--- src/rtl/ppu_cpu_bridge_if.sv ---
// ppu_cpu_bridge_if: CPU register bus and VRAM request/grant port of the PPU CPU bridge
interface ppu_cpu_bridge_if #(
   parameter int ADDR_W = 14,
   parameter int DATA_W = 8
);
   logic              cpu_cs;
   logic              cpu_rw;
   logic [2:0]        cpu_addr;
   logic [DATA_W-1:0] cpu_data_i;
   logic [DATA_W-1:0] cpu_data_o;
   logic              vram_req;
   logic              vram_we;
   logic [ADDR_W-1:0] vram_addr;
   logic [DATA_W-1:0] vram_wdata;
   logic              vram_gnt;
   logic              vram_rvalid;
   logic [DATA_W-1:0] vram_rdata;
   modport master (
      output cpu_cs, cpu_rw, cpu_addr, cpu_data_i, vram_gnt, vram_rvalid, vram_rdata,
      input  cpu_data_o, vram_req, vram_we, vram_addr, vram_wdata
   );
   modport slave (
      input  cpu_cs, cpu_rw, cpu_addr, cpu_data_i, vram_gnt, vram_rvalid, vram_rdata,
      output cpu_data_o, vram_req, vram_we, vram_addr, vram_wdata
   );
endinterface

--- src/rtl/ppu_cpu_bridge.sv ---
// ppu_cpu_bridge: PPU $2000-$2007 register front end with posted PPUDATA writes
// and a request/grant VRAM port shared with render fetches.
module ppu_cpu_bridge #(
   parameter int ADDR_W     = 14,
   parameter int DATA_W     = 8,
   parameter int FIFO_DEPTH = 4,
   parameter int OAM_AW     = 8
) (
   input  logic              clk,
   input  logic              rst,
   ppu_cpu_bridge_if.slave   bus,
   output logic              nmi,
   input  logic              vblank_set,
   input  logic              vblank_clr,
   input  logic              sp0,
   input  logic              sp_of,
   output logic [7:0]        ctrl,
   output logic [7:0]        mask,
   output logic [ADDR_W:0]   t,
   output logic [2:0]        fine_x,
   output logic [ADDR_W:0]   v,
   output logic              v_load,
   input  logic [DATA_W-1:0] pal_rdata,
   output logic [OAM_AW-1:0] oam_addr,
   output logic              oam_we,
   output logic [DATA_W-1:0] oam_wdata,
   input  logic [DATA_W-1:0] oam_rdata,
   output logic              fifo_ovf
);
   localparam int PW = $clog2(FIFO_DEPTH);
   localparam logic [1:0] IDLE = 2'd0, WR = 2'd1, RD = 2'd2, RWAIT = 2'd3;
   logic cs_r, w, vblank_flag, pend, stale;
   logic [1:0] state, state_n;
   logic [DATA_W-1:0] d, readbuf;
   logic [ADDR_W-1:0] raddr;
   logic [ADDR_W+DATA_W-1:0] fifo [FIFO_DEPTH];
   logic [PW-1:0] wp, rp;
   logic [PW:0] cnt, cnt_n;
   logic rd_s, wr_s, wr0, wr1, wr3, wr4, wr5, wr6, wr7, rd2, rd4, rd7;
   logic push, pop, full, pal, hit;
   logic [ADDR_W:0] v_inc;
   assign d      = bus.cpu_data_i;
   assign rd_s   = bus.cpu_cs & ~cs_r & bus.cpu_rw;
   assign wr_s   = bus.cpu_cs & ~cs_r & ~bus.cpu_rw;
   assign wr0    = wr_s & bus.cpu_addr == 3'd0;
   assign wr1    = wr_s & bus.cpu_addr == 3'd1;
   assign wr3    = wr_s & bus.cpu_addr == 3'd3;
   assign wr4    = wr_s & bus.cpu_addr == 3'd4;
   assign wr5    = wr_s & bus.cpu_addr == 3'd5;
   assign wr6    = wr_s & bus.cpu_addr == 3'd6;
   assign wr7    = wr_s & bus.cpu_addr == 3'd7;
   assign rd2    = rd_s & bus.cpu_addr == 3'd2;
   assign rd4    = rd_s & bus.cpu_addr == 3'd4;
   assign rd7    = rd_s & bus.cpu_addr == 3'd7;
   assign full   = cnt == (PW+1)'(FIFO_DEPTH);
   assign pop    = state == WR & bus.vram_gnt;
   assign push   = wr7 & (~full | pop);
   assign cnt_n  = cnt + (PW+1)'(push) - (PW+1)'(pop);
   assign pal    = v[13:8] == 6'h3F;
   // returning read data is only kept if no newer PPUDATA read re-targeted the refill
   assign hit    = state == RWAIT & bus.vram_rvalid & ~stale & ~rd7;
   assign v_inc  = ctrl[2] ? (ADDR_W+1)'(32) : (ADDR_W+1)'(1);
   assign nmi    = vblank_flag & ctrl[7];
   assign bus.vram_req   = state == WR | state == RD;
   assign bus.vram_we    = state == WR;
   assign bus.vram_addr  = state == WR ? fifo[rp][ADDR_W+DATA_W-1:DATA_W] : raddr;
   assign bus.vram_wdata = fifo[rp][DATA_W-1:0];
   always_comb
      case (state)
         IDLE:    state_n = cnt != '0 ? WR : pend ? RD : IDLE;
         WR:      state_n = ~bus.vram_gnt | cnt_n != '0 ? WR : (pend | rd7) ? RD : IDLE;
         RD:      state_n = bus.vram_gnt ? RWAIT : RD;
         default: state_n = bus.vram_rvalid ? IDLE : RWAIT;
      endcase
   always_ff @(posedge clk or posedge rst)
      if (rst) begin
         cs_r <= 1'b0;
         w <= 1'b0;
         vblank_flag <= 1'b0;
         pend <= 1'b0;
         stale <= 1'b0;
         state <= IDLE;
         readbuf <= '0;
         raddr <= '0;
         wp <= '0;
         rp <= '0;
         cnt <= '0;
         for (int i = 0; i < FIFO_DEPTH; i++) fifo[i] <= '0;
         bus.cpu_data_o <= '0;
         ctrl <= '0;
         mask <= '0;
         t <= '0;
         fine_x <= '0;
         v <= '0;
         v_load <= 1'b0;
         oam_addr <= '0;
         oam_we <= 1'b0;
         oam_wdata <= '0;
         fifo_ovf <= 1'b0;
      end else begin
         cs_r <= bus.cpu_cs;
         state <= state_n;
         v_load <= wr6 & w;
         oam_we <= wr4;
         if (wr4) oam_wdata <= d;
         if (wr_s) bus.cpu_data_o <= d;
         else if (rd2) bus.cpu_data_o <= {vblank_flag, sp0, sp_of, bus.cpu_data_o[4:0]};
         else if (rd4) bus.cpu_data_o <= oam_rdata;
         else if (rd7) bus.cpu_data_o <= pal ? pal_rdata : readbuf;
         if (wr0) begin
            ctrl <= d[7:0];
            t[11:10] <= d[1:0];
         end
         if (wr1) mask <= d[7:0];
         if (wr3) oam_addr <= d[OAM_AW-1:0];
         else if (oam_we) oam_addr <= oam_addr + OAM_AW'(1);
         if (wr5 & ~w) begin
            t[4:0] <= d[7:3];
            fine_x <= d[2:0];
         end
         if (wr5 & w) begin
            t[9:5] <= d[7:3];
            t[14:12] <= d[2:0];
         end
         if (wr6 & ~w) t[14:8] <= {1'b0, d[5:0]};
         if (wr6 & w) begin
            t[7:0] <= d[7:0];
            v <= {t[ADDR_W:8], d[7:0]};
         end else if (wr7 | rd7) v <= v + v_inc;
         if (rd2) w <= 1'b0;
         else if (wr5 | wr6) w <= ~w;
         if (rd2 | vblank_clr) vblank_flag <= 1'b0;
         else if (vblank_set) vblank_flag <= 1'b1;
         if (rd2) fifo_ovf <= 1'b0;
         else if (wr7 & ~push) fifo_ovf <= 1'b1;
         if (push) begin
            fifo[wp] <= {v[ADDR_W-1:0], d};
            wp <= wp + PW'(1);
         end
         if (pop) rp <= rp + PW'(1);
         cnt <= cnt_n;
         // palette reads refill from the nametable mirror underneath
         if (rd7) begin
            pend <= 1'b1;
            raddr <= pal ? v[ADDR_W-1:0] & ~(ADDR_W'(4096)) : v[ADDR_W-1:0];
         end else if (hit) pend <= 1'b0;
         if (hit) readbuf <= bus.vram_rdata;
         stale <= state == RWAIT & bus.vram_rvalid ? 1'b0
                : stale | (rd7 & (state == RWAIT | (state == RD & bus.vram_gnt)));
      end
endmodule

--- src/flat_wrapper.sv ---
// flat-port wrapper written by rule: the top's interface ports become plain ports
module ppu_cpu_bridge_flat 
#(
   parameter int ADDR_W     = 14,
   parameter int DATA_W     = 8,
   parameter int FIFO_DEPTH = 4,
   parameter int OAM_AW     = 8
)
  (clk, rst, nmi, vblank_set, vblank_clr, sp0, sp_of, ctrl, mask, t, fine_x, v, v_load, pal_rdata, oam_addr, oam_we, oam_wdata, oam_rdata, fifo_ovf, bus_cpu_cs, bus_cpu_rw, bus_cpu_addr, bus_cpu_data_i, bus_vram_gnt, bus_vram_rvalid, bus_vram_rdata, bus_cpu_data_o, bus_vram_req, bus_vram_we, bus_vram_addr, bus_vram_wdata);
  ppu_cpu_bridge_if #(.ADDR_W(ADDR_W), .DATA_W(DATA_W)) bus_i ();
  input  logic clk;
  input  logic rst;
  output logic nmi;
  input  logic vblank_set;
  input  logic vblank_clr;
  input  logic sp0;
  input  logic sp_of;
  output logic [7:0] ctrl;
  output logic [7:0] mask;
  output logic [ADDR_W:0] t;
  output logic [2:0] fine_x;
  output logic [ADDR_W:0] v;
  output logic v_load;
  input  logic [DATA_W-1:0] pal_rdata;
  output logic [OAM_AW-1:0] oam_addr;
  output logic oam_we;
  output logic [DATA_W-1:0] oam_wdata;
  input  logic [DATA_W-1:0] oam_rdata;
  output logic fifo_ovf;
  input wire logic [$bits(bus_i.cpu_cs)-1:0] bus_cpu_cs;
  input wire logic [$bits(bus_i.cpu_rw)-1:0] bus_cpu_rw;
  input wire logic [$bits(bus_i.cpu_addr)-1:0] bus_cpu_addr;
  input wire logic [$bits(bus_i.cpu_data_i)-1:0] bus_cpu_data_i;
  input wire logic [$bits(bus_i.vram_gnt)-1:0] bus_vram_gnt;
  input wire logic [$bits(bus_i.vram_rvalid)-1:0] bus_vram_rvalid;
  input wire logic [$bits(bus_i.vram_rdata)-1:0] bus_vram_rdata;
  output wire logic [$bits(bus_i.cpu_data_o)-1:0] bus_cpu_data_o;
  output wire logic [$bits(bus_i.vram_req)-1:0] bus_vram_req;
  output wire logic [$bits(bus_i.vram_we)-1:0] bus_vram_we;
  output wire logic [$bits(bus_i.vram_addr)-1:0] bus_vram_addr;
  output wire logic [$bits(bus_i.vram_wdata)-1:0] bus_vram_wdata;
  assign bus_i.cpu_cs = bus_cpu_cs;
  assign bus_i.cpu_rw = bus_cpu_rw;
  assign bus_i.cpu_addr = bus_cpu_addr;
  assign bus_i.cpu_data_i = bus_cpu_data_i;
  assign bus_i.vram_gnt = bus_vram_gnt;
  assign bus_i.vram_rvalid = bus_vram_rvalid;
  assign bus_i.vram_rdata = bus_vram_rdata;
  assign bus_cpu_data_o = bus_i.cpu_data_o;
  assign bus_vram_req = bus_i.vram_req;
  assign bus_vram_we = bus_i.vram_we;
  assign bus_vram_addr = bus_i.vram_addr;
  assign bus_vram_wdata = bus_i.vram_wdata;
  ppu_cpu_bridge #(.ADDR_W(ADDR_W), .DATA_W(DATA_W), .FIFO_DEPTH(FIFO_DEPTH), .OAM_AW(OAM_AW)) u_core (.clk(clk), .rst(rst), .bus(bus_i), .nmi(nmi), .vblank_set(vblank_set), .vblank_clr(vblank_clr), .sp0(sp0), .sp_of(sp_of), .ctrl(ctrl), .mask(mask), .t(t), .fine_x(fine_x), .v(v), .v_load(v_load), .pal_rdata(pal_rdata), .oam_addr(oam_addr), .oam_we(oam_we), .oam_wdata(oam_wdata), .oam_rdata(oam_rdata), .fifo_ovf(fifo_ovf));
endmodule
--- config.mk ---
export PLATFORM = asap7
export DESIGN_NAME = ppu_cpu_bridge_flat
export DESIGN_NICKNAME = d
export VERILOG_FILES = /design/src/rtl/ppu_cpu_bridge_if.sv /design/src/rtl/ppu_cpu_bridge.sv /design/src/flat_wrapper.sv
export SDC_FILE = /design/constraint.sdc
export NUM_CORES = 1
export LEC_CHECK = 0
export BUFFER_PORTS_ARGS = -buffer_cell BUFx2_ASAP7_75t_R
export CAP_MARGIN = 10
export CORE_MARGIN = 2.5
export CORE_UTILIZATION = 35
export CORNER = BC
export CTS_BUF_LIST = BUFx4_ASAP7_75t_R
export CTS_CLUSTER_SIZE = 25
export DETAILED_ROUTE_END_ITERATION = 16
export SLEW_MARGIN = 20
export SYNTH_ARGS = -nofsm -noshare
export SYNTH_HDL_FRONTEND = slang
export SYNTH_SLANG_ARGS = --single-unit
--- constraint.sdc ---
# times in ps, capacitances in fF
create_clock -name clk -period 437 [get_ports clk]
set_clock_uncertainty 20 [all_clocks]
set_input_delay 43.7 -clock clk [delete_from_list [all_inputs] [get_ports clk]]
set_output_delay 43.7 -clock clk [all_outputs]
set_load 0.5 [all_outputs]
==> metrics.md <==
| Metric | Value |
|---|---|
| Multi-input gate area | between 60 and 70 um2 |
| Time the worst path needs with I/O delays and setup | around 380 ps |
| Switching power of the nets | roughly 0.91 mW |
| Synth Register Bits | 200 |
| Maximum net fanout on the critical path | 44 |
| Number of detailed-route iterations in the first pass | 4 |
| M2 Wirelength | between 1 and 1.5 mm |
| Starting DRT DRC Count | roughly 310 |
| Post-synthesis cell count | approximately 1,100 |
| Data arrival time of the critical path | about 310 ps |
| Antenna Cells | 0 |
| Required time of the worst setup path | between 300 and 400 ps |
| Number of setup buffers added after CTS | 0 |
| IO Port Bufs | 145 |
| Worst setup EP type | primary output |
| Crit path max-delay cell type | INVx1 |
| Clock-pin slew of the registers on the worst-case setup and hold paths | around 24 ps |
| Vias in the first global route | between 9,000 and 10,000 |
| Cell at the root of the clock tree | BUFx4 |
| Dominant combinational cell family by area after synthesis | compound AO/OA/AOI/OAI gates |
| Signed area change from the synthesized netlist to the final layout | 17.3% |
| Top achievable clock speed | between 2000 and 3000 MHz |
| Sequential cell area | roughly 76 um2 |
| Maximum buffer depth of the clock tree | 2 |
| Total Wirelength | ~3.8 mm |
| WL per Instance | about 2.4 um |
| Uppermost layer routed | M5 |
| Post-synthesis async set-or-reset flop share | 1.00 |
| Number of distinct library cell variants in the gate-level netlist after synthesis | 38 |
| Setup repair after global routing missed its margin | no |
| Max-slew violation count | 0 |
| Global-route wire length before repair | between 5 and 6 mm |
| Cell internal pwr | between 1.5 and 2 mW |
| Top Ports | 146 |
| Post-Synthesis Mean Instance Area | 0.145 um2 |
| Post-route DRC violation count | 0 |
| Worst-Skew Late Latency | slightly above 60 ps |
| Main flop type after synthesis | DFFASRHQNx1 |
| Arithmetic-cell share of the synthesized area counting full adders, half adders and majority gates | 0.00132 |
| Final core utilization | 0.417 |
| Max-Cap Viols | 0 |
| Portion of synthesized cell area occupied by the leading cell type | 0.489 |
| Critical path, cell by cell | BUFx3, INVx1, AO21x1, OA211x2, AOI21x1, BUFx2 |
| Remaining antenna violation count | 0 |
| M3 wire len | 1.73 mm |
| Number of buffers added by the clock tree synthesis step | 17 |
| Initial Utilization | 0.356 |
| Count of final hold-check violations | 0 |
| Fraction of the mapped netlist area in compound gates | 0.219 |
| Power Density | between 10,000 and 15,000 mW/mm2 |
| Post-layout net count | between 1,000 and 1,500 |
| Filler Cell Count | between 2,000 and 2,500 |
| Share of post-route cells with drive strength above 1 | 0.384 |
| Die Outline Area | slightly below 700 um2 |
| Run status | finished, final reports clean |
| RD Place Congestion | between 0.5 and 0.6 |
| Switching Fraction | 0.359 |
| Largest area contributor in the synthesized netlist | DFFASRHQNx1 |
| Buffering stage count on the worst path with inverters included | 3 |
| Pin count of the biggest net entering global routing | slightly above 70 |
| Floorplan Core Area | about 440 um2 |
| Crit start category | register |
| Xor/xnor cell area share of the yosys netlist | 0.0217 |
| Number of placement rows | 77 |
| Worst voltage drop across the vdd grid | around 4200 uV |
| Total GRT Usage | 0.0669 |
| Ratio of final minimum period to clock period | 0.864 |
| Actual transition at the worst max-transition pin | 157 ps |
| Total standard cell area after synthesis | about 150 um2 |
| Overall overflow remaining after global route | 0 |
| Longest individual stage delay on the worst path | roughly 80 ps |
| Total via count after detailed routing | 11,146 |
| Die boundary width | between 20 and 30 um |
| Simple-gate portion of the synthesized area | 0.189 |
| Part of the power in combinational logic | 0.444 |
| TritonCTS clock tree | done |
| Proportion of power drawn by the clock network | 0.146 |
| Via density per instance | a little under 7 |
| CTS sink cnt | 200 |
| Type of the worst min-delay path | in -> async |
| Critical Setup Path Class | reg -> out |
| Worst slew margin relative to its limit | 0.510 |
| Kind of cell adding the most delay to the critical path | buffers and inverters |
| Synthesis warning total | 1 |
| Setup Viol. Count Final | 0 |
| Maximum level of the CTS H-tree | 4 |
| Sum of negative setup slack | 0 ps |
| Sequential power share | 0.410 |
| Total M4 wirelength after detailed routing | 546 um |
| Half-perimeter wire length after placement | 2.77 mm |
| Portion of the post-synthesis area used by sequential elements | 0.489 |
| Die height | roughly 26 um |
| Static leakage power | about 96 nW |
| Area contributors post-synth | DFFASRHQNx1 49%, OA21x2 9.4%, NAND2x1 9.1%, INVx1 3.8%, OA211x2 3.7% |
[kinds of logic after synthesis]
logic type,Yosys count
simple gates,325
buf+inv,206
xor+xnor,21
other cells,1
compound gates,318
fa+ha+maj,1
flops,200
[final cells by class]
| class | count | area share |
|---|---|---|
| Clock buffer | 17 | 0.00954 |
| Clock inverter | 15 | 0.00906 |
| Inverter | 139 | 0.0340 |
| Multi-Input combinational cell | 665 | 0.368 |
| Sequential cell | 200 | 0.417 |
| Tap cell | 154 | 0.0247 |
| Tie cell | 200 | 0.0481 |
| Timing Repair Buffer | 220 | 0.0901 |
[cell usage after synthesis, types with 4 or more instances]
cell type and instances:
OA22x2 4, AOI22x1 5, AND3x1 12, OR4x1 7, INVx2 4, AOI21x1 23, BUFx6f 10, OAI21x1 13
OR2x2 40, BUFx3 16, OA21x2 142, INVx1 135, BUFx2 37, XNOR2x2 20, AO221x1 9, AND4x1 4
AND2x2 41, DFFASRHQNx1 200, AO32x1 4, AO22x1 4, NAND2x1 161, NOR2x1 19, OR3x1 29, OA211x2 49
AO21x1 61
[worst min-delay path, cell delays in order]
cell   delay (ps)
BUFx2          10
BUFx2          12
BUFx2          12
BUFx2          14
INVx4          20
[state kept, by name, summed over array words and instances (netlist names), 3 cells and up]
name                   flops
u_core.mask                8
u_core.ctrl                8
u_core.raddr              14
u_core.v                  15
u_core.bus.cpu_data_o      8
u_core.readbuf             8
u_core.oam_addr            8
u_core.cnt                 3
u_core.t                  15
u_core.fine_x              3
u_core.fifo               88
u_core.oam_wdata           8
[path summary, 6_finish.rpt]
check / from / to / slack [ps] / depth (start not counted)
setup reg to reg: u_core.state[1]$_DFF_PP0_ / u_core.fifo[34]$_DFFE_PP0P_ / 120 / 6
setup / recovery: u_core.rp[0]$_DFFE_PP0P_ / bus_vram_addr[2] / 59 / 6
min in group clk: bus_cpu_data_i[7] / u_core.mask[7]$_DFFE_PP0P_ / 7 / 3
hold reg to reg: u_core.ctrl[0]$_DFFE_PP0P_ / u_core.ctrl[0]$_DFFE_PP0P_ / 20 / 1
max in group asynchronous: rst / u_core.ctrl[4]$_DFFE_PP0P_ / 266 / 6
hold / removal: rst / u_core.raddr[11]$_DFFE_PP0P_ / 6 / 5
[cells in the final DEF (no fill, tap or decap), drive strengths merged, types with 3 or more instances in the layout]
master     count
BUF          237
DFFASRHQN    200
TIEHI        200
NAND2        163
INV          152
OA21         142
AO21          61
OA211         49
AND2          41
OR2           40
OR3           29
AOI21         23
XNOR2         20
NOR2          20
AND3          14
OAI21         13
AO221          9
OR4            7
AOI22          5
AO32           4
AND4           4
OA22           4
AO22           4
AND5           3
OR5            3
[through the flow]
stage	instance area, um2	total power, mW	instances	worst slack, ps	hold WS, ps
after floorplan	164	1.89	1271	152	13.7
after global routing	182	2.64	1610	40.2	2.45
after global placement	174	2.16	1514	127	18.6
after CTS	182	2.56	1609	53.7	3.46
after detailed placement	174	2.17	1514	123	18.7
final	182	2.53	1610	59.3	5.79
[layer usage]
layer | global-route usage | vias up
M7 | 0 | -
M1 | - | 4054
M6 | 0 | 0
M4 | 0.0431 | 72
M5 | 0.00903 | 0
M2 | 0.153 | 6368
M3 | 0.124 | 652
[power groups by stage]
stage | clock network (mW) | logic (mW) | registers [mW]
global placement | 0 | 1.10 | 1.06
floorplan | 0 | 0.853 | 1.03
global route | 0.396 | 1.20 | 1.05
finish | 0.369 | 1.13 | 1.04
detailed placement | 0 | 1.11 | 1.06
CTS | 0.375 | 1.14 | 1.04
[what timing repair did]
action                                 CTS  global route
gates resized for setup                  0             0
hold buffers                            63             1
endpoints found under the hold margin  137             3
Power figures use the tool's default switching activity.
